This design was run with a modified .lib file in place of the original IHP SG13G2 PDK's. Gate delays, capacitances and power were changed (see the excerpt below), so these are not the results of the original IHP SG13G2. The PDK's .lef, .gds and wire RC files are unchanged.

File: src/rtl/uart_pkg.sv
// Shared UART definitions: default frame/baud parameters, receiver state
// encoding and the baud-select to cycles-per-bit mapping.
package uart_pkg;

  localparam int unsigned DATA_BITS_DEF = 8;
  localparam int unsigned BASE_CPB_DEF  = 16;

  // Receiver FSM state encoding.
  typedef logic [2:0] rx_state_t;

  localparam rx_state_t ST_IDLE      = 3'd0;
  localparam rx_state_t ST_START     = 3'd1;
  localparam rx_state_t ST_DATA      = 3'd2;
  localparam rx_state_t ST_STOP      = 3'd3;
  localparam rx_state_t ST_WAIT_IDLE = 3'd4;

  // Cycles per bit for baud select s: base, 2*base, 4*base or 8*base.
  function automatic int unsigned cpb(input int unsigned base, input logic [1:0] s);
    return base << s;
  endfunction

endpackage

File: src/rtl/uart_rx_baud_cnt.sv
// Bit-timing counter for the UART receiver. Restarts whenever load is high,
// flags the half-bit point and wraps at the full-bit point.
module uart_rx_baud_cnt #(
  parameter int unsigned CW = 7
) (
  input  logic        clk_in,
  input  logic        reset,
  input  logic        load,
  input  logic [CW:0] cpb_cycles,
  output logic        tick_half,
  output logic        tick_full
);

  logic [CW-1:0] cnt;
  logic [CW:0]   cnt_ext;

  assign cnt_ext   = {1'b0, cnt};
  assign tick_half = (cnt_ext == ((cpb_cycles >> 1) - 1'b1));
  assign tick_full = (cnt_ext == (cpb_cycles - 1'b1));

  // Free-running count, cleared by load or at the end of each bit period.
  always_ff @(posedge clk_in) begin
    if (!reset) begin
      cnt <= '0;
    end else if (load || tick_full) begin
      cnt <= '0;
    end else begin
      cnt <= cnt + 1'b1;
    end
  end

endmodule

File: src/rtl/uart_receiver_controller.sv
// 8N1 UART receiver: 2-flop input synchronizer, start-bit qualification at
// mid-bit, LSB-first data capture, stop-bit check with framing-error and
// break handling. Baud select is latched at each start bit.
module uart_receiver_controller
  import uart_pkg::*;
#(
  parameter int unsigned DATA_BITS = DATA_BITS_DEF,
  parameter int unsigned BASE_CPB  = BASE_CPB_DEF
) (
  input  logic                 clk_in,
  input  logic                 reset,
  input  logic [1:0]           S,
  input  logic                 ser_in,
  output logic [DATA_BITS-1:0] data_out,
  output logic                 data_valid,
  output logic                 frame_err,
  output logic                 busy
);

  localparam int unsigned CW = $clog2(BASE_CPB * 8);
  localparam int unsigned BW = (DATA_BITS > 1) ? $clog2(DATA_BITS) : 1;

  logic                 rx_meta;
  logic                 rx_s;
  rx_state_t            state;
  rx_state_t            state_next;
  logic [1:0]           s_lat;
  logic [BW-1:0]        bit_idx;
  logic [DATA_BITS-1:0] shift_reg;
  logic [CW:0]          cpb_cycles;
  logic                 load;
  logic                 tick_half;
  logic                 tick_full;

  assign cpb_cycles = (CW + 1)'(cpb(BASE_CPB, s_lat));
  assign busy       = (state != ST_IDLE);

  uart_rx_baud_cnt #(
    .CW (CW)
  ) u_baud_cnt (
    .clk_in     (clk_in),
    .reset      (reset),
    .load       (load),
    .cpb_cycles (cpb_cycles),
    .tick_half  (tick_half),
    .tick_full  (tick_full)
  );

  // Two-flop synchronizer for the asynchronous serial line (idles high).
  always_ff @(posedge clk_in) begin
    if (!reset) begin
      rx_meta <= 1'b1;
      rx_s    <= 1'b1;
    end else begin
      rx_meta <= ser_in;
      rx_s    <= rx_meta;
    end
  end

  // Next-state logic; the counter is held at zero in IDLE and restarted on
  // every state change so each state times from its own entry.
  always_comb begin
    state_next = state;
    case (state)
      ST_IDLE: begin
        if (!rx_s) state_next = ST_START;
      end
      ST_START: begin
        if (tick_half) state_next = rx_s ? ST_IDLE : ST_DATA;
      end
      ST_DATA: begin
        if (tick_full && (bit_idx == BW'(DATA_BITS - 1))) state_next = ST_STOP;
      end
      ST_STOP: begin
        if (tick_full) state_next = rx_s ? ST_IDLE : ST_WAIT_IDLE;
      end
      ST_WAIT_IDLE: begin
        if (rx_s) state_next = ST_IDLE;
      end
      default: state_next = ST_IDLE;
    endcase
    load = (state == ST_IDLE) || (state_next != state);
  end

  // State register.
  always_ff @(posedge clk_in) begin
    if (!reset) begin
      state <= ST_IDLE;
    end else begin
      state <= state_next;
    end
  end

  // Datapath: baud latch, LSB-first shift register, output byte and pulses.
  always_ff @(posedge clk_in) begin
    if (!reset) begin
      s_lat      <= '0;
      bit_idx    <= '0;
      shift_reg  <= '0;
      data_out   <= '0;
      data_valid <= 1'b0;
      frame_err  <= 1'b0;
    end else begin
      data_valid <= 1'b0;
      frame_err  <= 1'b0;
      case (state)
        ST_IDLE: begin
          bit_idx <= '0;
          if (!rx_s) s_lat <= S;
        end
        ST_DATA: begin
          if (tick_full) begin
            shift_reg <= {rx_s, shift_reg[DATA_BITS-1:1]};
            bit_idx   <= bit_idx + BW'(1);
          end
        end
        ST_STOP: begin
          if (tick_full) begin
            if (rx_s) begin
              data_out   <= shift_reg;
              data_valid <= 1'b1;
            end else begin
              frame_err  <= 1'b1;
            end
          end
        end
        default: ;
      endcase
    end
  end

endmodule

File: config.mk
export PLATFORM = ihp-sg13g2
export DESIGN_NAME = uart_receiver_controller
export DESIGN_NICKNAME = d
export VERILOG_FILES = /design/src/rtl/uart_pkg.sv /design/src/rtl/uart_rx_baud_cnt.sv /design/src/rtl/uart_receiver_controller.sv
export SDC_FILE = /design/constraint.sdc
export NUM_CORES = 1
export LEC_CHECK = 0
export BUFFER_PORTS_ARGS = -buffer_cell sg13g2_buf_2
export CAP_MARGIN = 25
export CORE_UTILIZATION = 45
export DETAILED_ROUTE_END_ITERATION = 10
export LIB_FILES = /design/modified/sg13g2_stdcell_typ_1p20V_25C.lib
export MAX_ROUTING_LAYER = Metal4
export PLACE_DENSITY_LB_ADDON = 0.3
export SYNTH_ARGS = -nofsm -noshare
export SYNTH_HDL_FRONTEND = slang
export SYNTH_HIERARCHICAL = 1
export SYNTH_SLANG_ARGS = --single-unit
export TNS_END_PERCENT = 50
File: constraint.sdc
create_clock -name clk_in -period 1.4 [get_ports clk_in]
set_clock_uncertainty 0.1 [all_clocks]
set_input_delay 0.07 -clock clk_in [delete_from_list [all_inputs] [get_ports clk_in]]
set_output_delay 0.07 -clock clk_in [all_outputs]
set_load 0.02 [all_outputs]
File: ihp-sg13g2_excerpts/config.mk
# From ihp-sg13g2/config.mk (excerpt)
# The design's config.mk overrides what is set with ?=.
export DONT_USE_CELLS += \
sg13g2_lgcp_1 \
sg13g2_sighold \
sg13g2_slgcp_1 \
sg13g2_dfrbp_2
export MIN_ROUTING_LAYER    ?= Metal2
export MAX_ROUTING_LAYER    ?= Metal5
File: ihp-sg13g2_excerpts/tech.lef
# From ihp-sg13g2/lef/sg13g2_tech.lef (excerpt)
LAYER Metal1
  TYPE ROUTING ;
  DIRECTION HORIZONTAL ;
  PITCH 0.42 ;
  WIDTH 0.16 ;
END Metal1
LAYER Metal2
  TYPE ROUTING ;
  DIRECTION VERTICAL ;
  PITCH 0.48 ;
  WIDTH 0.20 ;
END Metal2
LAYER Metal3
  TYPE ROUTING ;
  DIRECTION HORIZONTAL ;
  PITCH 0.42 ;
  WIDTH 0.20 ;
END Metal3
LAYER Metal4
  TYPE ROUTING ;
  DIRECTION VERTICAL ;
  PITCH 0.48 ;
  WIDTH 0.20 ;
END Metal4
LAYER Metal5
  TYPE ROUTING ;
  DIRECTION HORIZONTAL ;
  PITCH 0.42 ;
  WIDTH 0.20 ;
END Metal5
# From ihp-sg13g2/lef/sg13g2_stdcell.lef (excerpt)
SITE CoreSite
  CLASS CORE ;
  SIZE 0.48 BY 3.78 ;
END CoreSite
File: ihp-sg13g2_excerpts/setRC.tcl
# From ihp-sg13g2/setRC.tcl (excerpt)
# kohm/um and pF/um, for estimates until the routed wires are extracted.
set_layer_rc -layer Metal2 -resistance 2.53519E-03 -capacitance 1.69121E-04
set_layer_rc -layer Metal3 -resistance 1.54329E-03 -capacitance 1.82832E-04
set_layer_rc -layer Metal4 -resistance 6.31424E-04 -capacitance 1.66454E-04
set_layer_rc -layer Metal5 -resistance 6.84051E-04 -capacitance 8.57431E-05
set_wire_rc -signal -resistance 2.07259E-03 -capacitance 1.73072E-04
set_wire_rc -clock -resistance 2.48603E-03 -capacitance 1.44812E-04
File: ihp-sg13g2_excerpts/modified/cells.lib
/* modified .lib: these are not the original PDK's values */
/* An excerpt, not the whole library; the values are the modified ones that the flow read. Cells:
   for some kinds of gate, the type with the most total area after synthesis (run 1). Some cells of
   the worst setup path after synthesis (run 1) are included. Delay tables are given for some arcs
   of that path, cut to the rows and columns near its slews and loads. Of an arc's conditions, only
   those that set its delay on the path are kept. Further tables are examples, with their first few
   index points only. Everything else is left out. */
/* /design/modified/sg13g2_stdcell_typ_1p20V_25C.lib (modified) */
library (sg13g2_stdcell_typ_1p20V_25C) {
  delay_model : table_lookup;
  capacitive_load_unit (1,pf);
  leakage_power_unit : "1pW";
  time_unit : "1ns";
  voltage_unit : "1V";
  input_threshold_pct_fall : 50;
  input_threshold_pct_rise : 50;
  nom_voltage : 1.2;
  output_threshold_pct_fall : 50;
  output_threshold_pct_rise : 50;
  slew_lower_threshold_pct_fall : 20;
  slew_lower_threshold_pct_rise : 20;
  slew_upper_threshold_pct_fall : 80;
  slew_upper_threshold_pct_rise : 80;
  power_lut_template (POWER_7x7ds1) {
    variable_1 : input_transition_time;
    variable_2 : total_output_net_capacitance;
  }
  lu_table_template (TIMING_DELAY_7x7ds1) {
    variable_1 : input_net_transition;
    variable_2 : total_output_net_capacitance;
  }
  power_lut_template (passive_POWER_7x1ds1) {
    variable_1 : input_transition_time;
  }
  cell (sg13g2_a21oi_1) {
    area : 9.072;
    cell_leakage_power : 77.8444;
    pin (Y) {
      direction : "output";
      function : "!((A1*A2)+B1)";
      timing () {
        related_pin : "B1";
        timing_sense : negative_unate;
        timing_type : combinational;
        when : "(A1 * !A2)";
        cell_fall (TIMING_DELAY_7x7ds1) {
          index_1 ("0.0186, 0.0966, 0.174");
          index_2 ("0.001, 0.0234, 0.039");
          values ( \
            "0.0135793, 0.0453554, 0.0665388", \
            "0.0268696, 0.073519, 0.096552", \
            "0.0339419, 0.0945616, 0.121565" \
          );
        }
      }
      internal_power () {
        related_pin : "B1";
        rise_power (POWER_7x7ds1) {
          index_1 ("0.0186, 0.0966");
          index_2 ("0.001, 0.0234, 0.039");
          values ( \
            "0.00359379, 0.00431083, 0.00424468", \
            "0.00349853, 0.00391202, 0.00398898" \
          );
        }
      }
    }
    pin (A1) {
      direction : "input";
      capacitance : 0.00265225;
    }
    pin (A2) {
      direction : "input";
      capacitance : 0.00268355;
    }
    pin (B1) {
      direction : "input";
      capacitance : 0.0025329;
    }
  }
  cell (sg13g2_and2_1) {
    area : 9.072;
    pin (X) {
      direction : "output";
      function : "(A*B)";
      timing () {
        related_pin : "B";
        timing_sense : positive_unate;
        timing_type : combinational;
        cell_rise (TIMING_DELAY_7x7ds1) {
          index_1 ("0.174, 0.3294");
          index_2 ("0.001, 0.0234");
          values ( \
            "0.0946022, 0.149141", \
            "0.118013, 0.174496" \
          );
        }
      }
    }
    pin (A) {
      direction : "input";
      capacitance : 0.00177979;
    }
    pin (B) {
      direction : "input";
      capacitance : 0.00177528;
    }
  }
  cell (sg13g2_and4_1) {
    area : 14.5152;
    cell_leakage_power : 107.855;
    pin (X) {
      direction : "output";
      function : "(A*B*C*D)";
    }
    pin (A) {
      direction : "input";
      capacitance : 0.00165884;
    }
    pin (B) {
      direction : "input";
      capacitance : 0.00174705;
    }
    pin (C) {
      direction : "input";
      capacitance : 0.00174383;
    }
    pin (D) {
      direction : "input";
      capacitance : 0.0017494;
    }
  }
  cell (sg13g2_buf_4) {
    area : 14.5152;
    pin (X) {
      direction : "output";
      function : "A";
      timing () {
        related_pin : "A";
        timing_sense : positive_unate;
        timing_type : combinational;
        cell_fall (TIMING_DELAY_7x7ds1) {
          index_1 ("0.0186, 0.0966");
          index_2 ("0.001, 0.0936");
          values ( \
            "0.0530779, 0.107649", \
            "0.0848683, 0.140297" \
          );
        }
      }
    }
    pin (A) {
      direction : "input";
      capacitance : 0.00288768;
    }
  }
  cell (sg13g2_buf_8) {
    area : 23.5872;
    cell_leakage_power : 339.418;
    pin (X) {
      direction : "output";
      function : "A";
    }
    pin (A) {
      direction : "input";
      capacitance : 0.00668131;
    }
  }
  cell (sg13g2_dfrbpq_1) {
    area : 48.9888;
    cell_leakage_power : 357.361;
    pin (Q) {
      direction : "output";
      function : "IQ";
      timing () {
        related_pin : "CLK";
        timing_sense : non_unate;
        timing_type : rising_edge;
        cell_rise (TIMING_DELAY_7x7ds1) {
          index_1 ("0.0186, 0.0966");
          index_2 ("0.001, 0.0234");
          values ( \
            "0.123486, 0.175029", \
            "0.153168, 0.205165" \
          );
        }
      }
    }
    pin (CLK) {
      direction : "input";
      capacitance : 0.00285277;
      internal_power () {
        rise_power (passive_POWER_7x1ds1) {
          index_1 ("0.0186, 0.0966");
          values ( \
            "0.0141399, 0.0136454" \
          );
        }
      }
    }
    pin (D) {
      direction : "input";
      capacitance : 0.00146221;
    }
    pin (RESET_B) {
      direction : "input";
      capacitance : 0.00523926;
    }
    ff (IQ,IQN) {
      clear : "RESET_B'";
      clocked_on : "CLK";
      next_state : "D";
    }
  }
  cell (sg13g2_inv_1) {
    area : 5.4432;
    cell_leakage_power : 40.322;
    pin (Y) {
      direction : "output";
      function : "!(A)";
      timing () {
        related_pin : "A";
        timing_sense : negative_unate;
        timing_type : combinational;
        cell_rise (TIMING_DELAY_7x7ds1) {
          index_1 ("0.0186, 0.0966");
          index_2 ("0.001, 0.0234, 0.039");
          values ( \
            "0.0113106, 0.0466933, 0.0704754", \
            "0.0219084, 0.0700585, 0.0947881" \
          );
        }
      }
    }
    pin (A) {
      direction : "input";
      capacitance : 0.00263805;
    }
  }
  cell (sg13g2_mux2_1) {
    area : 18.144;
    cell_leakage_power : 165.047;
    pin (X) {
      direction : "output";
      function : "(!S*A0)+(S*A1)";
      timing () {
        related_pin : "A0";
        timing_sense : positive_unate;
        timing_type : combinational;
        cell_rise (TIMING_DELAY_7x7ds1) {
          index_1 ("0.0186, 0.0966");
          index_2 ("0.001, 0.0234");
          values ( \
            "0.0598771, 0.1134", \
            "0.0867929, 0.140568" \
          );
        }
      }
    }
    pin (A0) {
      direction : "input";
      capacitance : 0.00294738;
    }
    pin (A1) {
      direction : "input";
      capacitance : 0.00305769;
    }
    pin (S) {
      direction : "input";
      capacitance : 0.00535333;
    }
  }
  cell (sg13g2_nand2_1) {
    area : 7.2576;
    cell_leakage_power : 30.8733;
    pin (Y) {
      direction : "output";
      function : "!(A*B)";
      timing () {
        related_pin : "B";
        timing_sense : negative_unate;
        timing_type : combinational;
        cell_fall (TIMING_DELAY_7x7ds1) {
          index_1 ("0.0186, 0.0966");
          index_2 ("0.001, 0.0234, 0.039");
          values ( \
            "0.0283993, 0.103822, 0.155406", \
            "0.0483525, 0.133699, 0.185918" \
          );
        }
      }
      internal_power () {
        related_pin : "B";
        rise_power (POWER_7x7ds1) {
          index_1 ("0.0186, 0.0966");
          index_2 ("0.001, 0.0234");
          values ( \
            "0.00329922, 0.00354876", \
            "0.0030412, 0.00331852" \
          );
        }
      }
    }
    pin (A) {
      direction : "input";
      capacitance : 0.00282821;
    }
    pin (B) {
      direction : "input";
      capacitance : 0.00291856;
    }
  }
  cell (sg13g2_nor2_1) {
    area : 7.2576;
    cell_leakage_power : 48.9249;
    pin (Y) {
      direction : "output";
      function : "!(A+B)";
    }
    pin (A) {
      direction : "input";
      capacitance : 0.00279743;
    }
    pin (B) {
      direction : "input";
      capacitance : 0.00268554;
    }
  }
  cell (sg13g2_nor3_1) {
    area : 9.072;
    pin (Y) {
      direction : "output";
      function : "!(A+B+C)";
      timing () {
        related_pin : "B";
        timing_sense : negative_unate;
        timing_type : combinational;
        cell_rise (TIMING_DELAY_7x7ds1) {
          index_1 ("0.0186, 0.0966");
          index_2 ("0.001, 0.0234");
          values ( \
            "0.0399441, 0.151292", \
            "0.0540304, 0.167381" \
          );
        }
      }
    }
    pin (A) {
      direction : "input";
      capacitance : 0.0027701;
    }
    pin (B) {
      direction : "input";
      capacitance : 0.00278048;
    }
    pin (C) {
      direction : "input";
      capacitance : 0.00266686;
    }
  }
  cell (sg13g2_o21ai_1) {
    area : 9.072;
    cell_leakage_power : 93.7136;
    pin (Y) {
      direction : "output";
      function : "!((A1+A2)*B1)";
      timing () {
        related_pin : "A1";
        timing_sense : negative_unate;
        timing_type : combinational;
        cell_rise (TIMING_DELAY_7x7ds1) {
          index_1 ("0.0186, 0.0966, 0.174");
          index_2 ("0.001, 0.0234");
          values ( \
            "0.0574837, 0.192319", \
            "0.0819995, 0.220188", \
            "0.0979402, 0.244038" \
          );
        }
      }
    }
    pin (A1) {
      direction : "input";
      capacitance : 0.00330412;
    }
    pin (A2) {
      direction : "input";
      capacitance : 0.00327379;
    }
    pin (B1) {
      direction : "input";
      capacitance : 0.00314544;
    }
  }
  cell (sg13g2_or2_1) {
    area : 9.072;
    cell_leakage_power : 90.767;
    pin (X) {
      direction : "output";
      function : "(A+B)";
      timing () {
        related_pin : "A";
        timing_sense : positive_unate;
        timing_type : combinational;
        cell_rise (TIMING_DELAY_7x7ds1) {
          index_1 ("0.0186, 0.0966");
          index_2 ("0.001, 0.0234");
          values ( \
            "0.047348, 0.102766", \
            "0.0785655, 0.134424" \
          );
        }
      }
    }
    pin (A) {
      direction : "input";
      capacitance : 0.00261688;
    }
    pin (B) {
      direction : "input";
      capacitance : 0.00243495;
    }
  }
  cell (sg13g2_tiehi) {
    area : 7.2576;
    cell_leakage_power : 26.1297;
    pin (L_HI) {
      direction : "output";
      function : "1";
    }
  }
  cell (sg13g2_xnor2_1) {
    area : 14.5152;
    cell_leakage_power : 111.017;
    pin (Y) {
      direction : "output";
      function : "!(A^B)";
      timing () {
        related_pin : "B";
        timing_sense : positive_unate;
        timing_type : combinational;
        when : "A";
        cell_fall (TIMING_DELAY_7x7ds1) {
          index_1 ("0.0186, 0.0966");
          index_2 ("0.001, 0.0234");
          values ( \
            "0.0431639, 0.097914", \
            "0.0623748, 0.118573" \
          );
        }
      }
    }
    pin (A) {
      direction : "input";
      capacitance : 0.00545314;
    }
    pin (B) {
      direction : "input";
      capacitance : 0.00493566;
    }
  }
}
# results with the modified .lib
# Use of the excerpt's cells after synthesis (run 1)
[synth_cell_usage] cell_type="dfrbpq_1" count=35 area_um2=1714.6
[synth_cell_usage] cell_type="a21oi_1" count=31 area_um2=281.2
[synth_cell_usage] cell_type="nand2_1" count=33 area_um2=239.5
[synth_cell_usage] cell_type="xnor2_1" count=12 area_um2=174.2
[synth_cell_usage] cell_type="o21ai_1" count=18 area_um2=163.3
[synth_cell_usage] cell_type="nor2_1" count=15 area_um2=108.9
[synth_cell_usage] cell_type="buf_8" count=3 area_um2=70.8
[synth_cell_usage] cell_type="and4_1" count=4 area_um2=58.1
[synth_cell_usage] cell_type="and2_1" count=6 area_um2=54.4
[synth_cell_usage] cell_type="inv_1" count=10 area_um2=54.4
[synth_cell_usage] cell_type="nor3_1" count=6 area_um2=54.4
[synth_cell_usage] cell_type="buf_4" count=3 area_um2=43.5
[synth_cell_usage] cell_type="mux2_1" count=2 area_um2=36.3
[synth_cell_usage] cell_type="or2_1" count=2 area_um2=18.1
[synth_cell_usage] cell_type="tiehi" count=2 area_um2=14.5
[synth_cell_usage] cell_type="other types (18)" count=77 area_um2=818.1
[synth_cell_usage] cell_type="total" count=259 area_um2=3904.4

# Worst setup path after synthesis (run 1), arc by arc
# Ideal clock, no wire load.
[synth_launch] path_kind="reg-to-reg" launch_clock_arrival_ns=0.0000
[synth_path_arcs] cell_type="dfrbpq_1" pins="CLK -> Q" edges="rise -> rise" input_slew_ns=0.0000 load_cap_pF=0.0125 cell_delay_ns=0.1428
[synth_path_arcs] cell_type="nor2_1" pins="A -> Y" edges="rise -> fall" input_slew_ns=0.0484 load_cap_pF=0.0028 cell_delay_ns=0.0223
[synth_path_arcs] cell_type="buf_4" pins="A -> X" edges="fall -> fall" input_slew_ns=0.0143 load_cap_pF=0.0208 cell_delay_ns=0.0630
[synth_path_arcs] cell_type="nor3_1" pins="B -> Y" edges="fall -> rise" input_slew_ns=0.0260 load_cap_pF=0.0103 cell_delay_ns=0.0878
[synth_path_arcs] cell_type="nand2_2" pins="B -> Y" edges="rise -> fall" input_slew_ns=0.0937 load_cap_pF=0.0049 cell_delay_ns=0.0535
[synth_path_arcs] cell_type="xnor2_1" pins="B -> Y" edges="fall -> fall" input_slew_ns=0.0285 load_cap_pF=0.0032 cell_delay_ns=0.0510
[synth_path_arcs] cell_type="o21ai_1" pins="A1 -> Y" edges="fall -> rise" input_slew_ns=0.0272 load_cap_pF=0.0209 cell_delay_ns=0.1802
[synth_path_arcs] cell_type="and2_1" pins="B -> X" edges="rise -> rise" input_slew_ns=0.2045 load_cap_pF=0.0068 cell_delay_ns=0.1134
[synth_path_arcs] cell_type="buf_8" pins="A -> X" edges="rise -> rise" input_slew_ns=0.0348 load_cap_pF=0.0205 cell_delay_ns=0.0607
[synth_path_arcs] cell_type="nand2_1" pins="B -> Y" edges="rise -> fall" input_slew_ns=0.0208 load_cap_pF=0.0034 cell_delay_ns=0.0373
[synth_path_arcs] cell_type="buf_1" pins="A -> X" edges="fall -> fall" input_slew_ns=0.0321 load_cap_pF=0.0325 cell_delay_ns=0.1141
[synth_path_arcs] cell_type="nor3_1" pins="B -> Y" edges="fall -> rise" input_slew_ns=0.0910 load_cap_pF=0.0058 cell_delay_ns=0.0773
[synth_path_arcs] cell_type="nor3_1" pins="B -> Y" edges="rise -> fall" input_slew_ns=0.0654 load_cap_pF=0.0031 cell_delay_ns=0.0280
[synth_path_arcs] cell_type="o21ai_1" pins="A2 -> Y" edges="fall -> rise" input_slew_ns=0.0176 load_cap_pF=0.0028 cell_delay_ns=0.0606
[synth_path_arcs] cell_type="nor2b_1" pins="A -> Y" edges="rise -> fall" input_slew_ns=0.0553 load_cap_pF=0.0197 cell_delay_ns=0.0475
[synth_path_arcs] cell_type="nand2b_1" pins="B -> Y" edges="fall -> rise" input_slew_ns=0.0407 load_cap_pF=0.0026 cell_delay_ns=0.0312
[synth_path_arcs] cell_type="a21oi_1" pins="B1 -> Y" edges="rise -> fall" input_slew_ns=0.0240 load_cap_pF=0.0015 cell_delay_ns=0.0152
[synth_capture] arrival_time_ns=1.1859 t_required_ns=1.2036 path_slack_ns=0.0177

# results with the modified .lib
==> metrics, run 1 <==
status=finished, final reports clean; Sink Count=35; DRC Markers=0; Worst Tran Pin Value=0.203 ns; Synth top area share=43.9%; Leakage Power=121 nW; vias in the first global route=1829; GR Overflow Total=0; post-DR wirelength/cell=17.9 um; 1st-pass router iterations=4; Setup CP Type=register to register; CTS Buf Count=9; post-synth top area cell=dfrbpq_1; Worst setup EP type=register; Synth Flop Type=dfrbpq_1; Period Utilization, post-route=95.2%; worst IR drop on VDD=6.36 mV; Die X=128 um; I/O Buffers=15; clk slew on worst S/H paths=0.04 ns; Synth Cell Area=3900 sq um; initial cell density of the core=46.5%; Max Buffers Root-to-Sink=2; share of layout cells above drive strength 1=13.2%; max-cap violations=0; crit path launch type=register; most common cell after layout, fill and taps aside=tiehi; power density over the cells=571 nW/um^2; placed cells=318; Slew headroom=91.9%; sequential area share after synthesis=43.9%; fillers=495; ANT cells=0; Final ANT Viol Nets=0; Cell Count, Final, Fillers Out=342; pins over their fanout limit=0; Vias=1824; largest net degree at the start of global routing=9; largest cells by area after synthesis=dfrbpq_1 (44%), a21oi_1 (7.2%), nand2_1 (6.1%); Fin. Hold Viols=0; Worst Hold Class=register to register; Synth Warn #=4; H-tree depth=3; hold slack=0.109 ns; Yosys reg bits=35; Final nets=344; Final GP Congestion=0.565; Overall Global Routing Usage=7.64%; first-pass GRT wire length=10200 um; vias per inst=5.33; Mapped Cells=259; initial antenna violation count=0; FMAX=750 MHz; Root Driver=buf_4; Core Rows=24; fin crit period=1.33 ns; io pins=16; final setup vio count=0; # Taps=0; Design Power=2.64 mW; Synth-to-Final Area Change=18.5%; total die area=16400 sq um; DP Wirelength=4530 um; max-slew violation count=0; CTS tree=done; core area=8400 sq um; Post-Route WL=6120 um; initial drt markers=79; most frequent cells in the layout=tiehi (35), dfrbpq_1 (34), nand2_1 (29), a21oi_1 (29); Worst Path Max Fanout=7; Critical Path RT=1.38 ns; insertion delay to the later sink of the worst-skew pair=0.18 ns; synth unique cells=33; Mapped Avg Cell Area=15.1 sq um; Die Ht=128 um; unrepaired setup endpoints after global routing=yes; critical path arrival=1.32 ns
==> logic make-up (layout without fill, tap and decap cells) <==
logic type | count (synthesis) | after routing | share of synthesized area [%]
compound gates | 57 | 57 | 13.8
xor+xnor | 18 | 18 | 6.69
mux | 2 | 2 | 0.929
simple gates | 117 | 117 | 26.6
buf+inv | 27 | 66 | 7.44
flops | 35 | 35 | 43.9
other cells | 3 | 47 | 0.558
==> through the flow <==
stage                     setup slack (ns)  util (%)  TNS, ns  cell area, sq um
after floorplan                     0.0177         -        0              4220
after global placement              0.0602      50.6        0              4250
after detailed placement            0.0114      50.6        0              4250
after CTS                          0.00591      53.8        0              4520
after global routing               -0.0133      55.1  -0.0464              4630
final                               0.0668      55.1        0              4630
==> worst paths after layout <==
path         startpoint     endpoint  slack, ns  depth (start not counted)
max            s_lat[0]  data_out[7]       0.07                         11
max reg2reg    s_lat[0]  data_out[7]       0.07                         11
min reg2reg     rx_meta         rx_s       0.11                          1
min             rx_meta         rx_s       0.11                          1
==> final cells by class <==
cell class	count	area (sq um)	share of cell area, %
Sequential cell	35	1720	37.1
Inverter	10	54.4	1.18
Clock buffer	14	203	4.39
Timing Repair Buffer	42	401	8.66
Multi-Input combinational cell	194	1910	41.3
Tie cell	47	341	7.37
==> power by group <==
part	internal [mW]	switching [mW]
clock network	0.535	0.241
registers	1.73	0.00422
logic	0.0657	0.0622
==> routing by layer <==
metal | up-vias | global-route usage, % | wire (um)
Metal5 | - | - | 0
Metal4 | 0 | 0 | 86
Metal3 | 19 | 8.24 | 2510
Metal2 | 788 | 14.5 | 3520
Metal1 | 1017 | - | -
==> cells in the mapped netlist, drive strengths merged (4+ instances only) <==
cell / number
dfrbpq: 35
xnor2: 12
xor2: 6
and4: 4
nand2: 34
and2: 6
nor2b: 7
nor2: 16
nand3: 8
o21ai: 18
nor4: 6
nand2b: 21
nor3: 8
a21oi: 31
inv: 10
a22oi: 5
buf: 17
==> critical path: stages (launching register included) <==
cell      delay, ns
dfrbpq_2       0.16
nor2b_2        0.08
xor2_1         0.09
and4_1         0.14
a221oi_1       0.03
a221oi_1       0.09
and2_2         0.12
nand3_1        0.10
nor3_2         0.14
buf_8          0.10
nand2_1        0.04
a21oi_1        0.04
==> what timing repair did <==
item | CTS | global route
endpoints found under the setup margin | 3 | 26
hold buffers | 4 | 0
gates cloned | 0 | 0
pin swaps | 0 | 6
hold endpoints to repair | 7 | 0
setup buffers | 0 | 6
resized for setup | 1 | 13
Power figures use the tool's default switching activity.
==> inputs of run 2 (changes only) <==
==> constraint.sdc (replaced) <==
create_clock -name clk_in -period 1.05 [get_ports clk_in]
set_clock_uncertainty 0.1 [all_clocks]
set_input_delay 0.0525 -clock clk_in [delete_from_list [all_inputs] [get_ports clk_in]]
set_output_delay 0.0525 -clock clk_in [all_outputs]
set_load 0.02 [all_outputs]
# results with the modified .lib
==> run 2 against run 1 <==
The flow now finishes with violations (setup timing). Register-to-register slack worse by 0.23 ns. Cell area is 12% higher. Core utilization grew 6.4 points. Power rose by 36%. Critical path depth stayed put. Fmax rose by 10%. First-iteration DRC count is 62% higher. Hold slack improved by 0.0043 ns. Die area unchanged. Clock power rose by 38%. Setup slack got worse by 0.23 ns.
==> metrics, run 2 (same netlist as run 1, synthesis figures left out) <==
final worst slack=-0.161 ns (-0.228 ns); initial antenna violation count=0 (unchanged); Critical Path Most Common Cell=a221oi_1; Final Util=61.5% (+6.4 points); Sink Count=35 (unchanged); Slew headroom=93.2% (+1.3 points); CTS Buf Count=9 (unchanged); fin crit period=1.21 ns (-0.122 ns); Multi-input gate area=2060 sq um (+7.9%); violated checks=setup timing; Fin. Hold Viols=0 (unchanged); Worst setup EP type=register; Overall Global Routing Usage=8.27% (+0.63 points); Final nets=380 (+10%); Sequential cell area=1720 sq um (+0.11%); Die X=128 um (unchanged); pins over their fanout limit=0 (unchanged); fillers=439 (-11%); Post-Route WL=6660 um (+8.9%); FMAX=826 MHz (+10%); worst IR drop on VDD=12.0 mV (+88%); Final ANT Viol Nets=0 (unchanged); DP Wirelength=4970 um (+9.7%); vias per inst=5.19 (-2.6%); max-slew violation count=0 (unchanged); H-tree depth=3 (unchanged); critical path arrival=1.20 ns (-0.12 ns); Period Utilization, post-route=115% (+20 points); # Taps=0 (unchanged); clk slew on worst S/H paths=0.04 ns (about the same); Leakage Power=113 nW (-7.2%); Synth-to-Final Area Change=32.4%; CTS tree=done; max-cap violations=0 (unchanged); most common cell after layout, fill and taps aside=buf_1; final setup vio count=31 (+31); CP peak stage delay=0.15 ns (about the same); post-DR wirelength/cell=17.5 um (-2.0%); final setup TNS=-3.72 ns (-3.72 ns); Vias=1973 (+8.2%); Setup CP Type=register to register; total die area=16400 sq um (unchanged); DRC Markers=0 (unchanged); most frequent cells in the layout=buf_1 (45), tiehi (35), dfrbpq_1 (33); first-pass GRT wire length=11100 um (+8.3%); Worst path slowest cell=dfrbpq_2; CP delay by family, top=simple AND/OR/NAND/NOR gates; Die Ht=128 um (unchanged); GR Overflow Total=0 (unchanged); core area=8400 sq um (unchanged); Root Driver=buf_4; Critical Path RT=1.03 ns (-0.35 ns); Max Buffers Root-to-Sink=2 (unchanged); Core Rows=24 (unchanged); vias in the first global route=1969 (+7.7%); share of layout cells above drive strength 1=23.7% (+11 points); ANT cells=0 (unchanged); worst path buffer plus inverter count=1 (unchanged); I/O Buffers=15 (unchanged); status=finished with violations; crit path launch type=register; largest net degree at the start of global routing=9 (unchanged); placed cell areas=4520 sq um (+6.4%); reg-to-reg setup timing slack=-0.16 ns (-0.23 ns); unrepaired setup endpoints after global routing=yes; insertion delay to the later sink of the worst-skew pair=0.18 ns (about the same); Final GP Congestion=0.551 (-2.5%); initial cell density of the core=46.5% (unchanged); cell area after layout=5170 sq um (+12%); worst path cell trace=nor2b_2, xor2_1, and4_1, a221oi_1, a221oi_1, and2_2, nand3_1, nor3_2, buf_2, nand2b_1, a21oi_2; 1st-pass router iterations=4 (unchanged); Worst Tran Pin Value=0.169 ns (-0.0333 ns); initial drt markers=128 (+62%); Worst Hold Class=register to register; Worst Path Max Fanout=4 (-3); power density over the cells=694 nW/um^2 (+22%); io pins=16 (unchanged)
## run 2: cell type report
type                            count  area share, %
Clock buffer                       16           4.21
Timing Repair Buffer               78           15.0
Tie cell                           47           6.60
Sequential cell                    35           33.2
Multi-Input combinational cell    194           39.9
Inverter                           10           1.05
## run 2: final timing paths
path                               start          end  cells after the start
worst max-delay path            s_lat[0]  data_out[6]                     11
worst min-delay path             rx_meta         rx_s                      1
worst max register to register  s_lat[0]  data_out[6]                     11
worst min register to register   rx_meta         rx_s                      1
## run 2: worst reg2reg max path: cells and delay by family, from the launching register on
| kind | cells | stage delay, ns |
|---|---|---|
| AOI/OAI and AO/OA | 3 | 0.11 |
| xor gates and xnor gates | 1 | 0.07 |
| buffers and inverters | 1 | 0.10 |
| DFF | 1 | 0.15 |
| and+or+nand+nor | 6 | 0.57 |
## run 2: layer usage
layer | GRT usage [%] | wire, um
Metal5 | - | 0
Metal4 | 0 | 78
Metal3 | 8.89 | 2740
Metal2 | 15.7 | 3850
## run 2: power breakdown
| group | total (mW) | internal, mW | switching, mW |
|---|---|---|---|
| clock | 1.07 | 0.744 | 0.325 |
| sequential | 2.32 | 2.31 | 0.00663 |
| combinational | 0.200 | 0.109 | 0.0904 |
| total | 3.59 | 3.17 | 0.422 |
## run 2: metrics by stage
step	total power, mW	cells	hold slack, ns	setup slack [ns]
after floorplan	2.50	303	0.0242	-0.239
after global placement	2.51	350	0.0824	-0.156
final	3.59	380	0.114	-0.161
after global routing	3.69	380	0.126	-0.256
after detailed placement	2.51	350	0.0850	-0.168
after CTS	3.60	378	0.116	-0.135
## run 2: repair_timing
action,CTS,global route
setup buffers,6,3
hold endpoints to repair,17,0
pin swaps,23,6
gates resized for setup,44,6
endpoints found under the setup margin,31,31
hold buffers,6,0
==> inputs of run 3 (changes only) <==
--- a/config.mk
+++ b/config.mk
@@ -8,6 +8,7 @@
 export BUFFER_PORTS_ARGS = -buffer_cell sg13g2_buf_2
 export CAP_MARGIN = 25
 export CORE_UTILIZATION = 45
+export CTS_BUF_LIST = sg13g2_buf_8
 export DETAILED_ROUTE_END_ITERATION = 10
 export LIB_FILES = /design/modified/sg13g2_stdcell_typ_1p20V_25C.lib
 export MAX_ROUTING_LAYER = Metal4
==> constraint.sdc (replaced) <==
create_clock -name clk_in -period 1.3 [get_ports clk_in]
set_clock_uncertainty 0.1 [all_clocks]
set_input_delay 0.065 -clock clk_in [delete_from_list [all_inputs] [get_ports clk_in]]
set_output_delay 0.065 -clock clk_in [all_outputs]
set_load 0.02 [all_outputs]
# results with the modified .lib
==> run 3 against run 2 <==
Count of clock-buffer cells in the layout is 7 lower. Critical path depth is 2 higher. Critical endpoint is now u_baud_cnt/cnt[6]. Non-clock buffer count is 32 lower. First-iteration DRC count is 25% lower. Die area stayed put. Highest routed layer unchanged. The flow now finishes without violations.
==> metrics, run 3 (same netlist as run 1, synthesis figures left out) <==
H-tree depth=3 (unchanged); startpoint of the worst hold path=state[1]; Critical Path RT=1.24 ns (+0.21 ns); share of layout cells above drive strength 1=11.3% (-12 points); Period Utilization, post-route=93.5% (-22 points); clock power share=34.1% (+4.3 points); Overall Global Routing Usage=7.56% (-0.71 points); io pins=16 (unchanged); CTS tree=done; status=finished, final reports clean; CTS Buf Count=9 (unchanged); Die Ht=128 um (unchanged); pins over their fanout limit=0 (unchanged); Slew headroom=93.3% (about the same); Final GP Congestion=0.552 (+0.22%); GR Overflow Total=0 (unchanged); unrepaired setup endpoints after global routing=no; WHS Path Cells=2 (+1); Leakage Power=120 nW (+6.8%); R2R cell count=13 (+2); Post-Route WL=6050 um (-9.1%); DRC Markers=0 (unchanged); total die area=16400 sq um (unchanged); switching power=356 uW (-16%); 1st-pass router iterations=4 (unchanged); initial cell density of the core=46.5% (unchanged); final setup vio count=0 (-100%); crit path from=s_lat[0]; Vias=1816 (-8.0%); first-pass GRT wire length=9980 um (-9.8%); vias per inst=5.25 (+1.1%); Synth-to-Final Area Change=20.0%; Worst Hold Class=register to register; # Taps=0 (unchanged); Setup CP Type=register to register; reg-to-reg startpoint=s_lat[0]; internal power=2.71 mW (-14%); most common cell after layout, fill and taps aside=tiehi; final setup TNS=0 ns (+3.72 ns); max-cap violations=0 (unchanged); Die X=128 um (unchanged); fillers=492 (+12%); clk slew on worst S/H paths=0.02 ns (-0.02 ns); core area=8400 sq um (unchanged); largest net degree at the start of global routing=9 (unchanged); worst IR drop on VDD=8.58 mV (-28%); Max Buffers Root-to-Sink=2 (unchanged); most frequent cells in the layout=tiehi (35), nand2_1 (33), dfrbpq_1 (33); initial drt markers=96 (-25%); initial antenna violation count=0 (unchanged); vias in the first global route=1790 (-9.1%); Seq pwr share=61.2% (-3.4 points); Worst setup EP type=register; Design Power=3.07 mW (-14%); insertion delay to the later sink of the worst-skew pair=0.13 ns (-0.05 ns); I/O Buffers=15 (unchanged); ANT cells=0 (unchanged); combinational fraction of design power=4.7% (-0.9 points); Final ANT Viol Nets=0 (unchanged); switching share of power=11.6% (-0.16 points); post-DR wirelength/cell=17.5 um (-0.22%); critical path arrival=1.15 ns (-0.05 ns); Core Rows=24 (unchanged); fin crit period=1.21 ns (+0.00374 ns); Worst Tran Pin Value=0.169 ns (-0.000520 ns); power density over the cells=655 nW/um^2 (-5.7%); hold slack=0.0951 ns (-0.0185 ns); max-slew violation count=0 (unchanged); Sink Count=35 (unchanged); Worst Path Max Fanout=7 (+3); crit path launch type=register; Root Driver=buf_8; DP Wirelength=4670 um (-5.9%); Fin. Hold Viols=0 (unchanged); FMAX=823 MHz (-0.31%); Final nets=348 (-8.4%)
[run 3: cell types whose count changed in the layout (fill, tap and decap cells not counted), sizes merged]
cell / delta
buf: -38
dlygate4sd3: -1
inv: +5
[run 3: per-stage QoR]
| stage | cell area, sq um | worst slack [ns] | util (%) | cells |
|---|---|---|---|---|
| floorplan | 4250 | 0.00313 | - | 303 |
| global placement | 4310 | 0.0547 | 51.3 | 324 |
| detailed placement | 4310 | 0.0465 | 51.3 | 324 |
| CTS | 4630 | 0.0357 | 55.1 | 343 |
| global route | 4690 | 0.00725 | 55.8 | 346 |
| finish | 4690 | 0.0850 | 55.8 | 346 |
[run 3: layer usage]
metal | GRT usage, % | vias to the layer above | routed length, um
Metal1 | - | 1025 | -
Metal2 | 14.0 | 771 | 3510
Metal3 | 8.44 | 20 | 2500
Metal4 | 0 | 0 | 47
Metal5 | - | - | 0
[run 3: cell type report]
cell class	count	area [sq um]	area share [%]
Timing Repair Buffer	46	428	9.14
Multi-Input combinational cell	194	1910	40.7
Clock buffer	9	212	4.53
Inverter	10	54.4	1.16
Sequential cell	35	1720	36.7
Clock inverter	5	27.2	0.581
Tie cell	47	341	7.28
[run 3: path summary, 6_finish.rpt]
path	endpoint	slack, ns
max reg2reg	u_baud_cnt/cnt[6]	0.09
max	u_baud_cnt/cnt[6]	0.09
min reg2reg	state[1]	0.1
min	state[1]	0.1
[run 3: critical path, stage by stage (launching register included)]
cell,delay (ns)
dfrbpq_2,0.15
nor2b_2,0.09
xor2_1,0.09
and4_1,0.13
a221oi_1,0.02
a221oi_1,0.07
and2_2,0.11
nand2_1,0.07
nor3_1,0.08
nor3_1,0.03
o21ai_1,0.09
nor2b_2,0.05
nand2_1,0.03
a21oi_1,0.02
[run 3: power by group through the flow]
stage	logic, mW	clock network, mW	registers, mW
3_5_place_dp	0.124	0	1.89
2_1_floorplan	0.120	0	1.89
6_report	0.143	1.05	1.88
4_1_cts	0.137	1.07	1.88
3_3_place_gp	0.123	0	1.89
5_1_grt	0.158	1.11	1.88
[run 3: repair_timing]
item,in CTS,in global routing
gates resized for setup,0,5
setup buffers,0,3
hold buffers,5,0
endpoints found under the hold margin,4,0
endpoints found under the setup margin,0,22
